--- src/rtl/disp_pkg.sv ---
//==============================================================================
// Module   : disp_pkg
// Purpose  : Shared display constants, the segment codes and the snapshot record.
// Revision : 1.0 - initial release
//==============================================================================
`default_nettype none

package disp_pkg;

   localparam int DIGITS = 8;
   localparam int DP_BIT = 7;

   localparam logic [7:0] SEG_OFF = 8'h00;
   localparam logic [7:0] LEG_OFF = 8'hFF;

   // Segment codes, bit order {g,f,e,d,c,b,a}
   localparam logic [6:0] SEG_0 = 7'h3F;
   localparam logic [6:0] SEG_1 = 7'h06;
   localparam logic [6:0] SEG_2 = 7'h5B;
   localparam logic [6:0] SEG_3 = 7'h4F;
   localparam logic [6:0] SEG_4 = 7'h66;
   localparam logic [6:0] SEG_5 = 7'h6D;
   localparam logic [6:0] SEG_6 = 7'h7D;
   localparam logic [6:0] SEG_7 = 7'h07;
   localparam logic [6:0] SEG_8 = 7'h7F;
   localparam logic [6:0] SEG_9 = 7'h6F;

   typedef struct packed {
      logic [4*DIGITS-1:0] digits;
      logic [DIGITS-1:0]   dp;
      logic [DIGITS-1:0]   blank;
      logic [DIGITS-1:0]   blink;
   } snap_t;

   function automatic logic [DIGITS-1:0] leg_sel(input logic [2:0] idx);
      return ~(8'b1 << idx);
   endfunction

endpackage

`default_nettype wire

--- src/rtl/disp_scan_if.sv ---
//==============================================================================
// Module   : disp_scan_if
// Purpose  : Digit/mask inputs and the leg/dis scan bus of one display source.
// Revision : 1.0 - initial release
//==============================================================================
`default_nettype none

interface disp_scan_if;
   import disp_pkg::*;

   logic [4*DIGITS-1:0] digits;
   logic [DIGITS-1:0]   dp_mask;
   logic [DIGITS-1:0]   blank_mask;
   logic [DIGITS-1:0]   blink_mask;
   logic [DIGITS-1:0]   leg;
   logic [7:0]          dis;
   logic                frame_done;

   // master: the scan driver; slave: whoever supplies digits and consumes the bus
   modport master (
      input  digits, dp_mask, blank_mask, blink_mask,
      output leg, dis, frame_done
   );

   modport slave (
      output digits, dp_mask, blank_mask, blink_mask,
      input  leg, dis, frame_done
   );

endinterface

`default_nettype wire

--- src/rtl/seg7_enc.sv ---
//==============================================================================
// Module   : seg7_enc
// Purpose  : Combinational BCD to seven-segment decode; non-BCD codes go dark.
// Revision : 1.0 - initial release
//==============================================================================
`default_nettype none

module seg7_enc
   import disp_pkg::*;
(
   input  logic [3:0] bcd,
   output logic [6:0] seg
);

   always_comb begin
      seg = 7'h00;
      case (bcd)
         4'd0:    seg = SEG_0;
         4'd1:    seg = SEG_1;
         4'd2:    seg = SEG_2;
         4'd3:    seg = SEG_3;
         4'd4:    seg = SEG_4;
         4'd5:    seg = SEG_5;
         4'd6:    seg = SEG_6;
         4'd7:    seg = SEG_7;
         4'd8:    seg = SEG_8;
         4'd9:    seg = SEG_9;
         default: seg = 7'h00;
      endcase
   end

endmodule

`default_nettype wire

--- src/rtl/disp_scan.sv ---
//==============================================================================
// Module   : disp_scan
// Purpose  : 8-digit time-multiplexed seven-segment scan driver with per-frame
//            input snapshot. Optional digit blinking under DISP_SCAN_BLINK_EN.
// Revision : 1.0 - initial release
//==============================================================================
`default_nettype none

module disp_scan
   import disp_pkg::*;
#(
   parameter int SCAN_DIV     = 50000,
   parameter int BLINK_FRAMES = 16
)(
   input  logic        clk,
   input  logic        rst_n,
   disp_scan_if.master bus
);

   localparam int CNT_W = (SCAN_DIV > 2) ? $clog2(SCAN_DIV) : 1;
   localparam logic [CNT_W-1:0] c_cnt_last = CNT_W'(SCAN_DIV - 1);

   logic [CNT_W-1:0]  r_cnt;
   logic [2:0]        r_idx;
   snap_t             r_snap;
   logic              r_wrap;
   logic              r_frame_done;
   logic [DIGITS-1:0] r_leg;
   logic [7:0]        r_dis;

   logic              w_tick;
   logic              w_frame_end;
   logic              w_phase;
   snap_t             w_snap_in;
   logic [3:0]        w_nib;
   logic [6:0]        w_seg;
   logic [7:0]        w_dis;

   assign w_tick      = (r_cnt == c_cnt_last);
   assign w_frame_end = w_tick && (r_idx == 3'd7);

   always_comb begin
      w_snap_in        = '0;
      w_snap_in.digits = bus.digits;
      w_snap_in.dp     = bus.dp_mask;
      w_snap_in.blank  = bus.blank_mask;
`ifdef DISP_SCAN_BLINK_EN
      w_snap_in.blink  = bus.blink_mask;
`else
      w_snap_in.blink  = '0;
`endif
   end

`ifdef DISP_SCAN_BLINK_EN
   localparam int FC_W = (BLINK_FRAMES > 2) ? $clog2(BLINK_FRAMES) : 1;
   localparam logic [FC_W-1:0] c_fc_last = FC_W'(BLINK_FRAMES - 1);

   logic [FC_W-1:0] r_fcnt;
   logic            r_phase;

   // Phase flips at the end of the last frame of a half-period so that the
   // first digit of the following frame already sees the new phase.
   always_ff @(posedge clk) begin
      if (!rst_n) begin
         r_fcnt  <= '0;
         r_phase <= 1'b0;
      end else if (w_frame_end) begin
         if (r_fcnt == c_fc_last) begin
            r_fcnt  <= '0;
            r_phase <= ~r_phase;
         end else begin
            r_fcnt  <= r_fcnt + FC_W'(1);
         end
      end
   end

   assign w_phase = r_phase;
`else
   localparam int c_unused_blink_frames = BLINK_FRAMES;
   logic w_unused_blink;
   assign w_unused_blink = ^bus.blink_mask;
   assign w_phase        = 1'b0;
`endif

   assign w_nib = r_snap.digits[{r_idx, 2'b00} +: 4];

   seg7_enc u_seg7_enc (
      .bcd (w_nib),
      .seg (w_seg)
   );

   always_comb begin
      w_dis = {r_snap.dp[r_idx], w_seg};
      if (r_snap.blank[r_idx] || (w_phase && r_snap.blink[r_idx])) begin
         w_dis = SEG_OFF;
      end
   end

   always_ff @(posedge clk) begin
      if (!rst_n) begin
         r_cnt        <= '0;
         r_idx        <= 3'd0;
         r_snap       <= '0;
         r_wrap       <= 1'b0;
         r_frame_done <= 1'b0;
         r_leg        <= LEG_OFF;
         r_dis        <= SEG_OFF;
      end else begin
         if (w_tick) begin
            r_cnt <= '0;
            r_idx <= r_idx + 3'd1;
         end else begin
            r_cnt <= r_cnt + CNT_W'(1);
         end
         if (w_frame_end) begin
            r_snap <= w_snap_in;
         end
         // frame_done is delayed one extra cycle to line up with the lagged outputs
         r_wrap       <= w_frame_end;
         r_frame_done <= r_wrap;
         r_leg        <= leg_sel(r_idx);
         r_dis        <= w_dis;
      end
   end

   assign bus.leg        = r_leg;
   assign bus.dis        = r_dis;
   assign bus.frame_done = r_frame_done;

endmodule

`default_nettype wire

--- src/flat_wrapper.sv ---
// flat-port wrapper written by rule: the top's interface ports become plain ports
module disp_scan_flat import disp_pkg::*;
#(
   parameter int SCAN_DIV     = 50000,
   parameter int BLINK_FRAMES = 16
)
  (clk, rst_n, bus_digits, bus_dp_mask, bus_blank_mask, bus_blink_mask, bus_leg, bus_dis, bus_frame_done);
  disp_scan_if bus_i ();
  input  logic clk;
  input  logic rst_n;
  input wire logic [$bits(bus_i.digits)-1:0] bus_digits;
  input wire logic [$bits(bus_i.dp_mask)-1:0] bus_dp_mask;
  input wire logic [$bits(bus_i.blank_mask)-1:0] bus_blank_mask;
  input wire logic [$bits(bus_i.blink_mask)-1:0] bus_blink_mask;
  output wire logic [$bits(bus_i.leg)-1:0] bus_leg;
  output wire logic [$bits(bus_i.dis)-1:0] bus_dis;
  output wire logic [$bits(bus_i.frame_done)-1:0] bus_frame_done;
  assign bus_i.digits = bus_digits;
  assign bus_i.dp_mask = bus_dp_mask;
  assign bus_i.blank_mask = bus_blank_mask;
  assign bus_i.blink_mask = bus_blink_mask;
  assign bus_leg = bus_i.leg;
  assign bus_dis = bus_i.dis;
  assign bus_frame_done = bus_i.frame_done;
  disp_scan #(.SCAN_DIV(SCAN_DIV), .BLINK_FRAMES(BLINK_FRAMES)) u_core (.clk(clk), .rst_n(rst_n), .bus(bus_i));
endmodule
--- config.mk ---
export PLATFORM = asap7
export DESIGN_NAME = disp_scan_flat
export DESIGN_NICKNAME = d
export VERILOG_FILES = /design/src/rtl/disp_pkg.sv /design/src/rtl/disp_scan_if.sv /design/src/rtl/seg7_enc.sv /design/src/rtl/disp_scan.sv /design/src/flat_wrapper.sv
export SDC_FILE = /design/constraint.sdc
export NUM_CORES = 1
export LEC_CHECK = 0
export BUFFER_PORTS_ARGS = -buffer_cell BUFx2_ASAP7_75t_R
export CORE_MARGIN = 1
export CORE_UTILIZATION = 40
export CORNER = WC
export DETAILED_ROUTE_END_ITERATION = 10
export PLACE_DENSITY = 0.65
export REMOVE_ABC_BUFFERS = 1
export SLEW_MARGIN = 25
export SYNTH_ARGS = -nofsm -noshare
export SYNTH_HDL_FRONTEND = slang
export SYNTH_HIERARCHICAL = 1
export SYNTH_MINIMUM_KEEP_SIZE = 0
export SYNTH_SLANG_ARGS = --single-unit
--- constraint.sdc ---
# times in ps, capacitances in fF
create_clock -name clk -period 570 [get_ports clk]
set_input_delay 57 -clock clk [delete_from_list [all_inputs] [get_ports clk]]
set_output_delay 57 -clock clk [all_outputs]
set_load 1 [all_outputs]
--- asap7_excerpts/config.mk ---
# From asap7/config.mk (excerpt)
# A value set with ?= is a default, which the design's own settings replace.
export DONT_USE_CELLS          = *x1p*_ASAP7* *xp*_ASAP7*
export DONT_USE_CELLS          += SDF* ICG*
export IO_PLACER_H             ?= M4
export IO_PLACER_V             ?= M5
export MIN_ROUTING_LAYER       ?= M2
export MIN_CLK_ROUTING_LAYER   ?= M4
export MAX_ROUTING_LAYER       ?= M7
--- asap7_excerpts/tech.lef ---
# From asap7/lef/asap7_tech_1x_201209.lef (excerpt)
LAYER M1
  TYPE ROUTING ;
  DIRECTION VERTICAL ;
  PITCH 0.036 ;
  WIDTH 0.018 ;
END M1
LAYER M2
  TYPE ROUTING ;
  DIRECTION HORIZONTAL ;
  WIDTH 0.018 ;
  PITCH 0.045 0.036 ;
END M2
LAYER M3
  TYPE ROUTING ;
  DIRECTION VERTICAL ;
  PITCH 0.036 ;
  WIDTH 0.018 ;
END M3
LAYER M4
  TYPE ROUTING ;
  DIRECTION HORIZONTAL ;
  PITCH 0.048 ;
  WIDTH 0.024 ;
END M4
LAYER M5
  TYPE ROUTING ;
  DIRECTION VERTICAL ;
  PITCH 0.048 ;
  WIDTH 0.024 ;
END M5
LAYER M6
  TYPE ROUTING ;
  DIRECTION HORIZONTAL ;
  PITCH 0.064 ;
  WIDTH 0.032 ;
END M6
LAYER M7
  TYPE ROUTING ;
  DIRECTION VERTICAL ;
  PITCH 0.064 ;
  WIDTH 0.032 ;
  TYPE ROUTING ;
  DIRECTION VERTICAL ;
END M7
# From asap7/lef/asap7sc7p5t_28_R_1x_220121a.lef (excerpt)
SITE asap7sc7p5t
  CLASS CORE ;
  SIZE 0.054 BY 0.270 ;
END asap7sc7p5t
--- asap7_excerpts/setRC.tcl ---
# From asap7/setRC.tcl (excerpt)
# kohm/um and fF/um, for estimates until the routed wires are extracted.
set_layer_rc -layer M2 -resistance 4.62311E-02 -capacitance 1.84542E-01
set_layer_rc -layer M3 -resistance 3.63251E-02 -capacitance 1.53955E-01
set_layer_rc -layer M4 -resistance 2.03083E-02 -capacitance 1.89434E-01
set_layer_rc -layer M5 -resistance 1.93005E-02 -capacitance 1.71593E-01
set_layer_rc -layer M6 -resistance 1.18619E-02 -capacitance 1.76146E-01
set_layer_rc -layer M7 -resistance 1.25311E-02 -capacitance 1.47030E-01
set_wire_rc -signal -resistance 3.23151E-02 -capacitance 1.73323E-01
set_wire_rc -clock -resistance 5.13971E-02 -capacitance 1.44549E-01
--- asap7_excerpts/cells.lib ---
/* Parts of the Liberty data used for synthesis and timing (excerpt, values as in the source).
   Cells: for some kinds of gate, the type with the most instances after synthesis of the first run.
   It also covers part of the worst setup path after layout of the first run. Delay tables are given
   for some arcs of that path. Of an arc's conditions, only those that set its delay on the path are
   kept. The other tables are samples, cut to their first index points. All files have the units and
   conditions of the first. Everything else is left out. */
/* asap7/lib/NLDM/asap7sc7p5t_AO_RVT_SS_nldm_211120.lib.gz */
library (asap7sc7p5t_AO_RVT_SS_nldm_211120) {
  delay_model : table_lookup;
  capacitive_load_unit (1,ff);
  leakage_power_unit : "1pW";
  time_unit : "1ps";
  voltage_unit : "1V";
  input_threshold_pct_fall : 50;
  input_threshold_pct_rise : 50;
  nom_temperature : 100;
  nom_voltage : 0.63;
  output_threshold_pct_fall : 50;
  output_threshold_pct_rise : 50;
  slew_lower_threshold_pct_fall : 10;
  slew_lower_threshold_pct_rise : 10;
  slew_upper_threshold_pct_fall : 90;
  slew_upper_threshold_pct_rise : 90;
  operating_conditions (PVT_0P63V_100C) {
    process : 1;
    temperature : 100;
    voltage : 0.63;
  }
  lu_table_template (delay_template_7x7_x1) {
    variable_1 : input_net_transition;
    variable_2 : total_output_net_capacitance;
  }
  cell (AO221x1_ASAP7_75t_R) {
    area : 0.1458;
    pin (Y) {
      direction : output;
      function : "(A1 * A2) + (B1 * B2) + (C)";
      max_capacitance : 46.08;
      timing () {
        related_pin : "C";
        timing_sense : positive_unate;
        timing_type : combinational;
        when : "(A1 * !A2 * B1 * !B2)";
        cell_fall (delay_template_7x7_x1) {
          index_1 ("5, 10, 20, 40, 80, 160, 320");
          index_2 ("0.72, 1.44, 2.88, 5.76, 11.52, 23.04, 46.08");
          values ( \
            "44.5211, 50.0708, 59.1052, 74.6377, 103.326, 159.32, 270.799", \
            "45.744, 51.2952, 60.3548, 75.8818, 104.581, 160.579, 272.059", \
            "47.9478, 53.4969, 62.5718, 78.1235, 106.804, 162.802, 274.279", \
            "52.3965, 57.9364, 67.005, 82.5627, 111.244, 167.252, 278.733", \
            "60.3718, 66.1051, 75.2431, 90.8903, 119.599, 175.581, 287.059", \
            "71.2987, 77.32, 86.9095, 102.962, 132.137, 188.337, 299.791", \
            "86.3335, 92.8805, 103.001, 119.635, 149.086, 205.603, 317.65" \
          );
        }
      }
    }
    pin (A1) {
      direction : input;
      capacitance : 0.437155;
      rise_capacitance : 0.434319;
      fall_capacitance : 0.437155;
    }
    pin (A2) {
      direction : input;
      capacitance : 0.404668;
      rise_capacitance : 0.403759;
      fall_capacitance : 0.404668;
    }
    pin (B1) {
      direction : input;
      capacitance : 0.483656;
      rise_capacitance : 0.483545;
      fall_capacitance : 0.483656;
    }
    pin (B2) {
      direction : input;
      capacitance : 0.451061;
      rise_capacitance : 0.451061;
      fall_capacitance : 0.44697;
    }
    pin (C) {
      direction : input;
      capacitance : 0.447895;
      rise_capacitance : 0.443705;
      fall_capacitance : 0.447895;
    }
  }
}
/* asap7/lib/NLDM/asap7sc7p5t_INVBUF_RVT_SS_nldm_220122.lib.gz */
library (asap7sc7p5t_INVBUF_RVT_SS_nldm_211120) {
  cell (BUFx6f_ASAP7_75t_R) {
    area : 0.1458;
    leakage_power () {
      value : 5657.71;
    }
    pin (Y) {
      direction : output;
      function : "A";
      max_capacitance : 184.32;
    }
    pin (A) {
      direction : input;
      capacitance : 1.11924;
      rise_capacitance : 1.11924;
      fall_capacitance : 1.11802;
    }
  }
  cell (INVx1_ASAP7_75t_R) {
    area : 0.04374;
    leakage_power () {
      value : 707.158;
    }
    pin (Y) {
      direction : output;
      function : "!A";
      max_capacitance : 46.08;
    }
    pin (A) {
      direction : input;
      capacitance : 0.578766;
      rise_capacitance : 0.578766;
      fall_capacitance : 0.578112;
    }
  }
}
/* asap7/lib/NLDM/asap7sc7p5t_OA_RVT_SS_nldm_211120.lib.gz */
library (asap7sc7p5t_OA_RVT_SS_nldm_211120) {
  cell (OA211x2_ASAP7_75t_R) {
    area : 0.11664;
    leakage_power () {
      value : 2244.72;
    }
    pin (Y) {
      direction : output;
      function : "(A1 * B * C) + (A2 * B * C)";
      max_capacitance : 92.16;
    }
    pin (A1) {
      direction : input;
      capacitance : 0.452518;
      rise_capacitance : 0.450054;
      fall_capacitance : 0.452518;
    }
    pin (A2) {
      direction : input;
      capacitance : 0.481403;
      rise_capacitance : 0.481403;
      fall_capacitance : 0.480953;
    }
    pin (B) {
      direction : input;
      capacitance : 0.364942;
      rise_capacitance : 0.364942;
      fall_capacitance : 0.359935;
    }
    pin (C) {
      direction : input;
      capacitance : 0.375156;
      rise_capacitance : 0.375156;
      fall_capacitance : 0.368269;
    }
  }
}
/* asap7/lib/NLDM/asap7sc7p5t_SEQ_RVT_SS_nldm_220123.lib */
library (asap7sc7p5t_SEQ_RVT_SS_nldm_220123) {
  power_lut_template (passive_power_template_7x1) {
    variable_1 : input_transition_time;
  }
  cell (DFFHQNx1_ASAP7_75t_R) {
    area : 0.2916;
    leakage_power () {
      value : 3148.24;
    }
    pin (QN) {
      direction : output;
      function : "IQN";
      max_capacitance : 46.08;
    }
    pin (CLK) {
      direction : input;
      capacitance : 0.446638;
      rise_capacitance : 0.446567;
      fall_capacitance : 0.446638;
      internal_power () {
        when : "(!D * !QN)";
        fall_power (passive_power_template_7x1) {
          index_1 ("5, 10, 20");
          values ( \
            "0.451302, 0.449199, 0.445102" \
          );
        }
      }
    }
    pin (D) {
      direction : input;
      capacitance : 0.524726;
      rise_capacitance : 0.524726;
      fall_capacitance : 0.518657;
    }
    ff (IQN,IQNN) {
      clocked_on : "CLK";
      next_state : "!D";
    }
  }
}
/* asap7/lib/NLDM/asap7sc7p5t_SIMPLE_RVT_SS_nldm_211120.lib.gz */
library (asap7sc7p5t_SIMPLE_RVT_SS_nldm_211120) {
  lu_table_template (delay_template_7x7_x1) {
    variable_1 : input_net_transition;
    variable_2 : total_output_net_capacitance;
  }
  cell (NAND2x1_ASAP7_75t_R) {
    area : 0.08748;
    pin (Y) {
      direction : output;
      function : "(!A) + (!B)";
      max_capacitance : 46.08;
      timing () {
        related_pin : "B";
        timing_sense : negative_unate;
        timing_type : combinational;
        cell_fall (delay_template_7x7_x1) {
          index_1 ("5, 10, 20, 40, 80, 160, 320");
          index_2 ("0.72, 1.44, 2.88, 5.76, 11.52, 23.04, 46.08");
          values ( \
            "9.04854, 12.295, 18.7377, 31.3295, 56.5121, 106.926, 207.685", \
            "10.6959, 13.9157, 20.2713, 32.9274, 58.1465, 108.504, 209.284", \
            "13.6523, 17.3212, 23.6727, 36.3268, 61.5266, 111.892, 212.49", \
            "17.6222, 22.6604, 30.5918, 43.5317, 68.4885, 118.522, 219.377", \
            "22.5577, 29.4689, 40.4363, 56.6554, 82.4762, 132.469, 232.882", \
            "28.3729, 38.0318, 53.0942, 75.6394, 108.877, 159.779, 261.03", \
            "34.65, 47.8183, 68.7592, 99.8869, 144.873, 213.552, 318.866" \
          );
        }
      }
    }
    pin (A) {
      direction : input;
      capacitance : 0.924899;
      rise_capacitance : 0.924899;
      fall_capacitance : 0.89242;
    }
    pin (B) {
      direction : input;
      capacitance : 0.924444;
      rise_capacitance : 0.924352;
      fall_capacitance : 0.924444;
    }
  }
  cell (OR2x6_ASAP7_75t_R) {
    area : 0.17496;
    pin (Y) {
      direction : output;
      function : "(A) + (B)";
      max_capacitance : 184.32;
      timing () {
        related_pin : "A";
        timing_sense : positive_unate;
        timing_type : combinational;
        cell_fall (delay_template_7x7_x1) {
          index_1 ("5, 10, 20, 40, 80, 160, 320");
          index_2 ("2.88, 5.76, 11.52, 23.04, 46.08, 92.16, 184.32");
          values ( \
            "38.3794, 42.7398, 49.6481, 61.036, 81.1322, 119.185, 194.325", \
            "39.8411, 44.1474, 51.0431, 62.4439, 82.6407, 120.699, 195.855", \
            "42.5319, 46.8819, 53.8194, 65.2221, 85.3365, 123.419, 198.545", \
            "48.7803, 53.1209, 60.045, 71.4662, 91.5518, 129.663, 204.792", \
            "60.0085, 64.4594, 71.4494, 82.8935, 102.9, 140.831, 215.848", \
            "75.0837, 79.8018, 87.0867, 99.0107, 119.611, 157.765, 232.866", \
            "94.2185, 99.4223, 107.444, 119.895, 140.779, 179.18, 254.439" \
          );
        }
      }
    }
    pin (A) {
      direction : input;
      capacitance : 0.949366;
      rise_capacitance : 0.949366;
      fall_capacitance : 0.948624;
    }
    pin (B) {
      direction : input;
      capacitance : 0.935059;
      rise_capacitance : 0.919841;
      fall_capacitance : 0.935059;
    }
  }
  cell (OR5x1_ASAP7_75t_R) {
    area : 0.11664;
    leakage_power () {
      value : 872.959;
    }
    pin (Y) {
      direction : output;
      function : "(A) + (B) + (C) + (D) + (E)";
      max_capacitance : 46.08;
    }
    pin (A) {
      direction : input;
      capacitance : 0.483058;
      rise_capacitance : 0.483058;
      fall_capacitance : 0.480976;
    }
    pin (B) {
      direction : input;
      capacitance : 0.434739;
      rise_capacitance : 0.428503;
      fall_capacitance : 0.434739;
    }
    pin (C) {
      direction : input;
      capacitance : 0.433194;
      rise_capacitance : 0.425076;
      fall_capacitance : 0.433194;
    }
    pin (D) {
      direction : input;
      capacitance : 0.434474;
      rise_capacitance : 0.424912;
      fall_capacitance : 0.434474;
    }
    pin (E) {
      direction : input;
      capacitance : 0.47167;
      rise_capacitance : 0.461119;
      fall_capacitance : 0.47167;
    }
  }
}
== Use of the excerpt's cells after synthesis of the first run ==
Cells by type
  DFFHQNx1: number 85, total area 24.786 um^2
  INVx1: number 81, total area 3.543 um^2
  OA211x2: number 63, total area 7.348 um^2
  BUFx6f: number 51, total area 7.436 um^2
  OR5x1: number 46, total area 5.365 um^2
  NAND2x1: number 21, total area 1.837 um^2
  AO221x1: number 3, total area 0.437 um^2
  OR2x6: number 1, total area 0.175 um^2
  types not in the excerpt (27): number 182, total area 18.327 um^2
  total: number 533, total area 69.255 um^2

== Cell delays on the worst setup path of the routed design of the first run ==
With extracted wires. A load is pins plus wire; the timer also models wire resistance, so a delay can differ from the table's value at that load.
Launch
  path kind: register to register
  launch clock arrival: 94.5 ps
Arc by arc
  DFFHQNx2: timing arc CLK->QN, transitions rise->rise, wire delay to the input 0.0 ps, slew at the input 37.5 ps, fanout 3, load 1.76 fF, arc delay 92.1 ps
  BUFx2: timing arc A->Y, transitions rise->rise, wire delay to the input 0.1 ps, slew at the input 35.3 ps, fanout 17, load 12.42 fF, arc delay 70.6 ps
  NAND2x1: timing arc B->Y, transitions rise->fall, wire delay to the input 2.3 ps, slew at the input 98.3 ps, fanout 1, load 0.50 fF, arc delay 21.5 ps
  OA211x2: timing arc B->Y, transitions fall->fall, wire delay to the input 0.0 ps, slew at the input 26.0 ps, fanout 1, load 0.62 fF, arc delay 56.1 ps
  AO221x1: timing arc C->Y, transitions fall->fall, wire delay to the input 0.0 ps, slew at the input 20.5 ps, fanout 1, load 0.64 fF, arc delay 47.5 ps
  OA22x2: timing arc A2->Y, transitions fall->fall, wire delay to the input 0.0 ps, slew at the input 18.1 ps, fanout 8, load 7.31 fF, arc delay 58.9 ps
  OR2x6: timing arc A->Y, transitions fall->fall, wire delay to the input 1.9 ps, slew at the input 51.3 ps, fanout 5, load 3.99 fF, arc delay 53.6 ps
  AOI21x1: timing arc A2->Y, transitions fall->rise, wire delay to the input 0.2 ps, slew at the input 21.0 ps, fanout 2, load 1.16 fF, arc delay 21.9 ps
  AND3x2: timing arc C->Y, transitions rise->rise, wire delay to the input 0.1 ps, slew at the input 39.5 ps, fanout 1, load 0.60 fF, arc delay 44.8 ps
  OA21x2: timing arc B->Y, transitions rise->rise, wire delay to the input 0.0 ps, slew at the input 16.7 ps, fanout 1, load 0.59 fF, arc delay 31.0 ps
End of the path
  arrival: 597.1 ps
  data required time: 644.9 ps
  slack: 47.8 ps

==> summary.md, run 1 <==
| Metric | Value |
|---|---|
| Max-cap check violation count | 0 |
| Synth Register Bits | 85 |
| Core area | 170 sq um |
| Largest area contributor in the netlist | DFFHQNx1 |
| Reg2reg start | u_core/r_idx[1]$_SDFFE_PN0P_ |
| Die width | 15.2 um |
| Final hold violations | 0 |
| Hold buffers post-CTS | 0 |
| Slowest CP cell | DFFHQNx2 |
| Area growth, synth to finish | -2.57% |
| Post-Syn Area | 69.3 sq um |
| Critical R2R Capture | u_core/bus.dis[3]$_SDFF_PP0_ |
| Clock skew | 7.61 ps |
| WP data required | 645 ps |
| Tcrit/Tclk final | 91.6% |
| Max stage delay on crit path | 92 ps |
| CP Max Fanout | 17 |
| Main combinational cell family by area after synthesis | buffers and inverters |
| Synth area leaders | DFFHQNx1 36%, BUFx6f 11%, OA211x2 11% |
| DRT Wirelength | 1200 um |
| Final Cell Area | 67.5 sq um |
| Slew Limit Headroom | 43.3% |
| Setup CP Type | reg -> reg |
| Worst Setup Start Kind | register |
| Avg Cell Area, Syn | 0.130 sq um |
| Post-synth cell types | 35 |
| HPWL Detailed | 831 um |
| Global route overflow | 0 |
| Setup crit end | u_core/bus.dis[3]$_SDFF_PP0_ |
| Count of warnings emitted by yosys | 34 |
| Max Slew Vio Count | 0 |
| IO Port Bufs | 66 |
| Share of cells above drive strength 1 | 41.5% |
| Critical Path Start | u_core/r_idx[1]$_SDFFE_PN0P_ |
| Worst slew pin tran | 181 ps |
| Drt first pass iters | 4 |
| Clk sinks | 85 |
| First-pass GRT wire length | 1890 um |
| Peak VDD IR | 1.31 mV |
| CTS H-tree lvls | 3 |
| Final min period | 522 ps |
| Post-DRT Antenna Nets | 0 |
| Ys flop type | DFFHQNx1 |
| Worst-skew pair later-pin latency | 95 ps |
| Power Density | 3580 mW/mm^2 |
| Crit-path cells | BUFx2, NAND2x1, OA211x2, AO221x1, OA22x2, OR2x6, AOI21x1, AND3x2, OA21x2 |
| Via/cell ratio | 7.06 |
| Status | completed |
| Xor and xnor area share after synthesis | 0.695% |
| Die area | 230 sq um |
| Worst EP arrival | 597 ps |
| Final setup fails | 0 |
| RD Place Congestion | 0.526 |
| Simple-Gate Fraction of Synth Area | 20.9% |
| Routed length per placed instance | 1.94 um |
| Setup Fix Bufs, Post-CTS | 0 |
| Cell count after synthesis | 533 |
| CTS Buf Count | 9 |
| Placed Area | 65.6 sq um |
| DRC Markers | 0 |
| Rows | 48 |
| Pin count of the biggest net entering global routing | 55 |
| Clk slew on worst S/H paths | 42 ps |
| Antenna Cells | 0 |
| Total GRT Usage | 6.37% |
| Adder-Cell Fraction of Synth Area | 0% |
| Reg2Reg Setup Slack | 48 ps |
| Post-synth top area share | 35.8% |
| FMAX | 1.91 GHz |
| Starting Density | 40.7% |
| Reg2Reg Depth | 9 |
| # IOs | 75 |
| Vias after detailed routing | 4370 |
| RSZ-0062 raised after global routing | no |
| Most frequent cell after synthesis | DFFHQNx1 |
| P_leak | 0.863 uW |
| Root Buffer | BUFx4 |
| Seq/Total Area, Yosys | 35.8% |
| DRT iter0 DRCs | 125 |
| Ys async rst share | 0% |
| Hold Path Depth | 3 |
| Hold WC Path Type | in -> reg |
| Commonest cells in the netlist | 85 x DFFHQNx1, 81 x INVx1, 63 x OA211x2 |
| PostCTS Resize Cnt | 0 |
| Vias in the first global route | 4120 |
| CTS tree | done |
| Final net count | 577 |
| Die height | 15.2 um |
| Worst Setup End Kind | register |
| Maximum root-to-sink buffer count | 2 |
| Post-synthesis compound-gate area fraction | 19.3% |
| Post-Route Utilization | 39.7% |
-- placed cells by master, fill, tap and decap left out, types with 4 or more instances in the layout --
cell type	synthesis	final
NOR2x1	6	6
AOI21x1	4	4
OAI21x1	10	10
OR2x2	4	4
BUFx4	0	9
AO21x1	11	11
OR3x1	18	18
OR5x2	5	5
AND3x1	13	13
AND2x2	17	17
DFFHQNx1	85	83
OR5x1	46	46
NAND2x1	21	21
INVx1	81	81
OA211x2	63	63
OA21x2	15	15
BUFx2	45	78
-- cell families (layout without fill, tap and decap cells) --
logic type             Yosys count  after routing
flip-flops                      85             85
AND/OR/NAND/NOR                143            143
XOR/XNOR                         3              3
AO/OA/AOI/OAI                  114            114
buffers and inverters          188            178
-- worst min-delay path by stage --
stage | from | end | slack (ps)
after floorplan | rst_n | u_core/r_cnt[2]$_SDFF_PP0_ | 60
after global placement | u_core/r_wrap$_SDFF_PN0_ | u_core/bus.frame_done$_SDFF_PN0_ | 73
after detailed placement | u_core/r_wrap$_SDFF_PN0_ | u_core/bus.frame_done$_SDFF_PN0_ | 74
after CTS | bus_digits[31] | u_core/r_snap[55]$_SDFFE_PN0P_ | 34
after global routing | bus_digits[23] | u_core/r_snap[47]$_SDFFE_PN0P_ | 31
final | bus_digits[31] | u_core/r_snap[55]$_SDFFE_PN0P_ | 37
-- registers in the layout, summed over array words and instances, names as in the netlist --
signal,cells
u_core/r_wrap,1
u_core/bus.leg,8
u_core/r_snap,48
u_core/bus.frame_done,1
u_core/r_idx,3
u_core/r_cnt,16
u_core/bus.dis,8
-- where the power goes --
group,switching (uW),leakage [uW],internal (uW)
clock,46.1,0.0337,45.8
sequential,0.687,0.225,139
combinational,3.99,0.604,5.66
-- worst max-delay path: cells and delay by family, from the launching register on --
kind / cells / cell delay, ps
compound gates: 5 / 215
buf+inv: 1 / 71
flops: 1 / 92
simple gates: 3 / 120
-- layer usage --
layer / track usage, % / vias to the layer above / routed length [um]
M1: - / 1788 / -
M2: 14.5 / 2326 / 489
M3: 12.2 / 213 / 572
M4: 2.04 / 43 / 96
M5: 2.37 / 0 / 40
M6: 0 / 0 / 0
M7: 0 / - / 0
-- area by class of cell --
class	instances	area, sq um
inverter	82	3.60
sequential	85	24.8
multi-input combinational	260	28.3
fill	865	103
timing repair buffer	81	6.07
clock buffer	13	1.71
tap	96	2.80
clock inverter	2	0.175
-- metrics by stage --
step,total power (uW),setup TNS (ps),hold slack (ps),cells,setup WS [ps]
3_3_place_gp,156,0,72.8,604,55.8
4_1_cts,243,0,34.2,619,48.3
5_1_grt,248,0,30.6,619,28.0
2_1_floorplan,149,-5967,59.9,427,-121
3_5_place_dp,156,0,74.4,604,52.2
6_report,242,0,36.6,619,47.8
(Power assumes the default switching activity.)
==> inputs of run 2 (changes only) <==
--- a/config.mk
+++ b/config.mk
@@ -9,6 +9,6 @@
 export CORE_MARGIN = 1
-export CORE_UTILIZATION = 40
+export CORE_UTILIZATION = 45
 export CORNER = WC
 export DETAILED_ROUTE_END_ITERATION = 10
-export PLACE_DENSITY = 0.65
+export PLACE_DENSITY = 0.71
 export REMOVE_ABC_BUFFERS = 1
==> constraint.sdc (replaced) <==
# times in ps, capacitances in fF
create_clock -name clk -period 570 [get_ports clk]
set_input_delay 85.5 -clock clk [delete_from_list [all_inputs] [get_ports clk]]
set_output_delay 85.5 -clock clk [all_outputs]
set_load 1 [all_outputs]
==> summary.md, run 2 (synthesis results as in run 1) <==
| Metric | Value |
|---|---|
| Biggest regs | u_core/r_snap: 48 flops, u_core/r_cnt: 16 flops (unchanged) |
| Global route overflow | 0 (unchanged) |
| Vias after detailed routing | 4462 (was 4370) |
| DRT iter0 DRCs | 101 (was 125) |
| Largest register FFs | 48 (unchanged) |
| Fillers | 757 (was 865) |
| Max Slew Vio Count | 0 (unchanged) |
| CP Max Fanout | 20 (was 17) |
| Power Density | 3570 mW/mm^2 (was 3580 mW/mm^2) |
| Die area | 208 sq um (was 230 sq um) |
| M4 usage | 1.95% (was 2.04%) |
| PostCTS Resize Cnt | 0 (unchanged) |
| Post-DRT Antenna Nets | 0 (unchanged) |
| Total GRT Usage | 6.96% (was 6.37%) |
| Die width | 14.4 um (was 15.2 um) |
| # IOs | 75 (unchanged) |
| Clk slew on worst S/H paths | 40 ps (was 42 ps) |
| WP data required | 646 ps (was 645 ps) |
| Final min period | 527 ps (was 522 ps) |
| Design Power | 240 uW (was 242 uW) |
| Worst EP arrival | 604 ps (was 597 ps) |
| Vias in the first global route | 4158 (was 4120) |
| Crit-path cells | BUFx2, OR2x2, OA222x2, AOI21x1, INVx1, OR3x1, AND3x2, OA21x2 (was BUFx2, NAND2x1, OA211x2, AO221x1, OA22x2, OR2x6, AOI21x1, AND3x2, OA21x2) |
| First-pass GRT wire length | 1890 um (about the same) |
| CTS Buf Count | 9 (unchanged) |
| Area growth, synth to finish | -2.76% (was -2.57%) |
| Busiest layer in global routing | M2 (unchanged) |
| Max stage delay on crit path | 98 ps (was 92 ps) |
| Via/cell ratio | 7.26 (was 7.06) |
| RD Place Congestion | 0.563 (was 0.526) |
| Slew Limit Headroom | 41.4% (was 43.3%) |
| Drt first pass iters | 4 (unchanged) |
| Routed length per placed instance | 1.90 um (was 1.94 um) |
| Hold WC Path Type | in -> reg (unchanged) |
| Dpl ws | 50.3 ps (was 52.2 ps) |
| Hold buffers post-CTS | 0 (unchanged) |
| Post-Route Utilization | 44.8% (was 39.7%) |
| IO Port Bufs | 66 (unchanged) |
| Worst path bufs/invs | 2 (was 1) |
| CTS H-tree lvls | 3 (unchanged) |
| Peak VDD IR | 1.29 mV (was 1.31 mV) |
| Max-cap check violation count | 0 (unchanged) |
| DRT Wirelength | 1170 um (was 1200 um) |
| Top delay family on crit path | simple AND/OR/NAND/NOR gates (was compound AO/OA/AOI/OAI gates) |
| Antenna Cells | 0 (unchanged) |
| Worst slew pin tran | 188 ps (was 181 ps) |
| Worst Setup Start Kind | register (unchanged) |
| Worst-skew pair later-pin latency | 94 ps (was 95 ps) |
| DRC Markers | 0 (unchanged) |
| GR M3 Demand/Resource | 13.4% (was 12.2%) |
| Reg2Reg Setup Slack | 43 ps (was 48 ps) |
| Final net count | 578 (was 577) |
| Most frequent cells in the layout | 83 x DFFHQNx1, 81 x INVx1, 78 x BUFx2 (unchanged) |
| Die height | 14.4 um (was 15.2 um) |
| Rows | 45 (was 48) |
| Slowest CP cell | DFFHQNx2 (unchanged) |
| Maximum root-to-sink buffer count | 2 (unchanged) |
| Clk sinks | 85 (unchanged) |
| Setup CP Type | reg -> reg (unchanged) |
| P_leak | 0.863 uW (about the same) |
| Core area | 150 sq um (was 170 sq um) |
| Pin count of the biggest net entering global routing | 60 (was 55) |
| RSZ-0062 raised after global routing | no (unchanged) |
| HPWL Detailed | 807 um (was 831 um) |
| Share of cells above drive strength 1 | 41.7% (was 41.5%) |
| Tcrit/Tclk final | 92.5% (was 91.6%) |
| Final setup fails | 0 (unchanged) |
| Status | completed (unchanged) |
| Root Buffer | BUFx4 (unchanged) |
| Biggest register | u_core/r_snap (unchanged) |
| Setup Fix Bufs, Post-CTS | 0 (unchanged) |
| Commonest non-fill, non-tap cell in the layout | DFFHQNx1 (unchanged) |
| Clock skew | 6.62 ps (was 7.61 ps) |
| FMAX | 1.90 GHz (was 1.91 GHz) |
| Worst Setup End Kind | register (unchanged) |
| M2 usage | 15.7% (was 14.5%) |
| Final hold violations | 0 (unchanged) |
| Worst setup margin | 42.5 ps (was 47.8 ps) |
| Starting Density | 46.1% (was 40.7%) |
| CTS tree | done (unchanged) |
## run 2: cell count changes in the layout (fill, tap and decap cells not counted), sizes merged
cell  change
INV       +2
## run 2: worst reg2reg max path: stages (launching register included)
cell	delay, ps
DFFHQNx2	98
BUFx2	61
OR2x2	79
OA222x2	73
AOI21x1	30
INVx1	56
OR3x1	41
AND3x2	41
OA21x2	31
## run 2: worst paths after layout
path                                start                                to  cells past startpoint
max          u_core/r_idx[1]$_SDFFE_PN0P_      u_core/bus.dis[0]$_SDFF_PP0_                      8
min                        bus_digits[16]    u_core/r_snap[40]$_SDFFE_PN0P_                      3
max reg2reg  u_core/r_idx[1]$_SDFFE_PN0P_      u_core/bus.dis[0]$_SDFF_PP0_                      8
min reg2reg      u_core/r_wrap$_SDFF_PN0_  u_core/bus.frame_done$_SDFF_PN0_                      1
## run 2: per-layer routing
layer  share of wire, %  vias up  wire [um]
M3                   47      285        549
M5                  4.6        0         54
M4                  9.4       45        110
M2                   39     2341        457
M7                    0        -          0
M6                    0        0          0
M1                    -     1791          -
## run 2: where the power goes
group	internal, uW	switching, uW
registers	139	0.663
logic	5.66	3.88
clock network	42.6	48.1
## run 2: area by class of cell
cell class | count | area (sq um) | share of cell area, %
tap | 90 | 2.62 | 3.90
inverter | 82 | 3.60 | 5.35
sequential | 85 | 24.8 | 36.8
clock buffer | 12 | 1.55 | 2.29
multi-input combinational | 260 | 28.3 | 42.0
timing repair buffer | 82 | 6.11 | 9.07
clock inverter | 4 | 0.335 | 0.498
## run 2: through the flow
step / instances / setup TNS, ps / area, sq um / hold slack, ps
finish: 615 / 0 / 67.3 / 67.7
floorplan: 427 / -5967 / 56.7 / 71.7
detailed placement: 599 / 0 / 65.5 / 74.2
CTS: 615 / 0 / 67.3 / 64.0
global placement: 599 / 0 / 65.5 / 72.2
global route: 615 / 0 / 67.3 / 60.8
==> inputs of run 3 (changes only) <==
CORE_UTILIZATION = 40   (was 45)
PLACE_DENSITY = 0.65   (was 0.71)
==> summary.md, run 3 (synthesis results as in run 1) <==
| Metric | Value |
|---|---|
| Status | completed (unchanged) |
| Final Cell Area | 67.7 sq um (was 67.3 sq um) |
| Vias in the first global route | 4013 (was 4158) |
| Peak VDD IR | 1.06 mV (was 1.29 mV) |
| Fillers | 871 (was 757) |
| RD Place Congestion | 0.535 (was 0.563) |
| Biggest register | u_core/r_snap (unchanged) |
| Rows | 48 (was 45) |
| Hold buffers post-CTS | 0 (unchanged) |
| Area growth, synth to finish | -2.32% (was -2.76%) |
| Global route overflow | 0 (unchanged) |
| Share of cells above drive strength 1 | 41.6% (was 41.7%) |
| M4 wire len | 97 um (was 110 um) |
| RSZ-0062 raised after global routing | no (unchanged) |
| CTS tree | done (unchanged) |
| Worst-skew pair later-pin latency | 93 ps (was 94 ps) |
| Antenna Cells | 0 (unchanged) |
| Reg2Reg Setup Slack | 43 ps (about the same) |
| Clk sinks | 85 (unchanged) |
| PostCTS Resize Cnt | 0 (unchanged) |
| Placed Area | 65.6 sq um (was 65.5 sq um) |
| Max-cap check violation count | 0 (unchanged) |
| Biggest regs | u_core/r_snap: 48 flops, u_core/r_cnt: 16 flops (unchanged) |
| Most frequent cells in the layout | 83 x DFFHQNx1, 81 x INVx1, 77 x BUFx2 (was 83 x DFFHQNx1, 81 x INVx1, 78 x BUFx2) |
| WL M2 | 482 um (was 457 um) |
| CP Max Fanout | 20 (unchanged) |
| IO Port Bufs | 66 (unchanged) |
| Starting Density | 40.7% (was 46.1%) |
| FMAX | 1.90 GHz (about the same) |
| Setup Fix Bufs, Post-CTS | 0 (unchanged) |
| Slew Limit Headroom | 44.3% (was 41.4%) |
| Die height | 15.2 um (was 14.4 um) |
| Total GRT Usage | 6.28% (was 6.96%) |
| Worst slew pin tran | 178 ps (was 188 ps) |
| Seq. cell area | 24.8 sq um (unchanged) |
| DRT iter0 DRCs | 101 (unchanged) |
| Clock skew | 5.82 ps (was 6.62 ps) |
| CTS Buf Count | 9 (unchanged) |
| First-pass GRT wire length | 1870 um (was 1890 um) |
| Maximum root-to-sink buffer count | 2 (unchanged) |
| Max Slew Vio Count | 0 (unchanged) |
| Die width | 15.2 um (was 14.4 um) |
| Vias after detailed routing | 4303 (was 4462) |
| DRC Markers | 0 (unchanged) |
| TNS Setup | 0 ps (unchanged) |
| Hold WC Path Type | in -> reg (unchanged) |
| Footprint of the multi-input gates | 28.3 sq um (unchanged) |
| Final net count | 577 (was 578) |
| Worst EP arrival | 602 ps (was 604 ps) |
| Root Buffer | BUFx4 (unchanged) |
| Core area | 170 sq um (was 150 sq um) |
| Tcrit/Tclk final | 92.5% (about the same) |
| P_leak | 0.866 uW (was 0.863 uW) |
| Setup CP Type | reg -> reg (unchanged) |
| Largest register FFs | 48 (unchanged) |
| Power Density | 3640 mW/mm^2 (was 3570 mW/mm^2) |
| Die area | 230 sq um (was 208 sq um) |
| Worst Setup End Kind | register (unchanged) |
| # IOs | 75 (unchanged) |
| Final setup fails | 0 (unchanged) |
| Final min period | 527 ps (about the same) |
| Worst hold slack | 68.7 ps (was 67.7 ps) |
| DRT Wirelength | 1180 um (was 1170 um) |
| Commonest non-fill, non-tap cell in the layout | DFFHQNx1 (unchanged) |
| Worst Setup Start Kind | register (unchanged) |
| Via/cell ratio | 6.94 (was 7.26) |
| Drt first pass iters | 4 (unchanged) |
| CTS H-tree lvls | 3 (unchanged) |
| HPWL Detailed | 838 um (was 807 um) |
| Wire length on M3 | 560 um (was 549 um) |
| Post-DRT Antenna Nets | 0 (unchanged) |
| Clk slew on worst S/H paths | 37 ps (was 40 ps) |
| WP data required | 645 ps (was 646 ps) |
| Pin count of the biggest net entering global routing | 55 (was 60) |
| Final hold violations | 0 (unchanged) |
| Routed length per placed instance | 1.90 um (about the same) |
[run 3: changes by cell type in the layout (fill, tap and decap cells not counted), sizes merged]
cell / before / now
INV: 86 / 83
BUF: 94 / 96
[run 3: critical path, stage by stage (launching register included)]
cell      delay (ps)
DFFHQNx2          92
BUFx3             58
OR2x2             81
OA222x2           72
AOI21x1           30
INVx1             55
OR3x1             42
AND3x2            42
OA21x2            31
[run 3: per-layer routing]
metal	vias to the layer above	track usage [%]	share of wire (%)
M1	1789	-	-
M2	2247	14.4	41
M3	230	12.0	47
M4	37	2.21	8.2
M5	0	2.15	3.3
M6	0	0	0
M7	-	0	0
[run 3: final cells by class]
cell class / instances / area share [%]
clock inverters: 1 / 0.108
inverters: 82 / 5.32
flip-flops and latches: 85 / 36.7
clock buffers: 15 / 2.93
repair buffers: 81 / 8.97
multi-input cells: 260 / 41.9
well taps: 96 / 4.14
[run 3: stage by stage]
stage,power [uW],std cells,setup slack [ps],utilization (%)
floorplan,149,427,-121,-
global placement,156,604,55.5,38.6
detailed placement,156,604,46.1,38.6
CTS,247,620,42.8,39.8
global route,252,620,21.7,39.8
finish,246,620,43.0,39.8
[run 3: report_power, final]
part / leakage, uW / switching, uW / internal [uW]
Combinational: 0.604 / 3.93 / 5.66
Sequential: 0.225 / 0.678 / 139
Clock: 0.0367 / 45.2 / 51.0
[run 3: path summary, 6_finish.rpt]
path                                              startpoint                          endpoint  depth (start not counted)
worst min register to register      u_core/r_wrap$_SDFF_PN0_  u_core/bus.frame_done$_SDFF_PN0_                          1
worst min-delay path                       bus_blank_mask[7]    u_core/r_snap[15]$_SDFFE_PN0P_                          3
worst max-delay path            u_core/r_idx[1]$_SDFFE_PN0P_      u_core/bus.dis[0]$_SDFF_PP0_                          8
worst max register to register  u_core/r_idx[1]$_SDFFE_PN0P_      u_core/bus.dis[0]$_SDFF_PP0_                          8
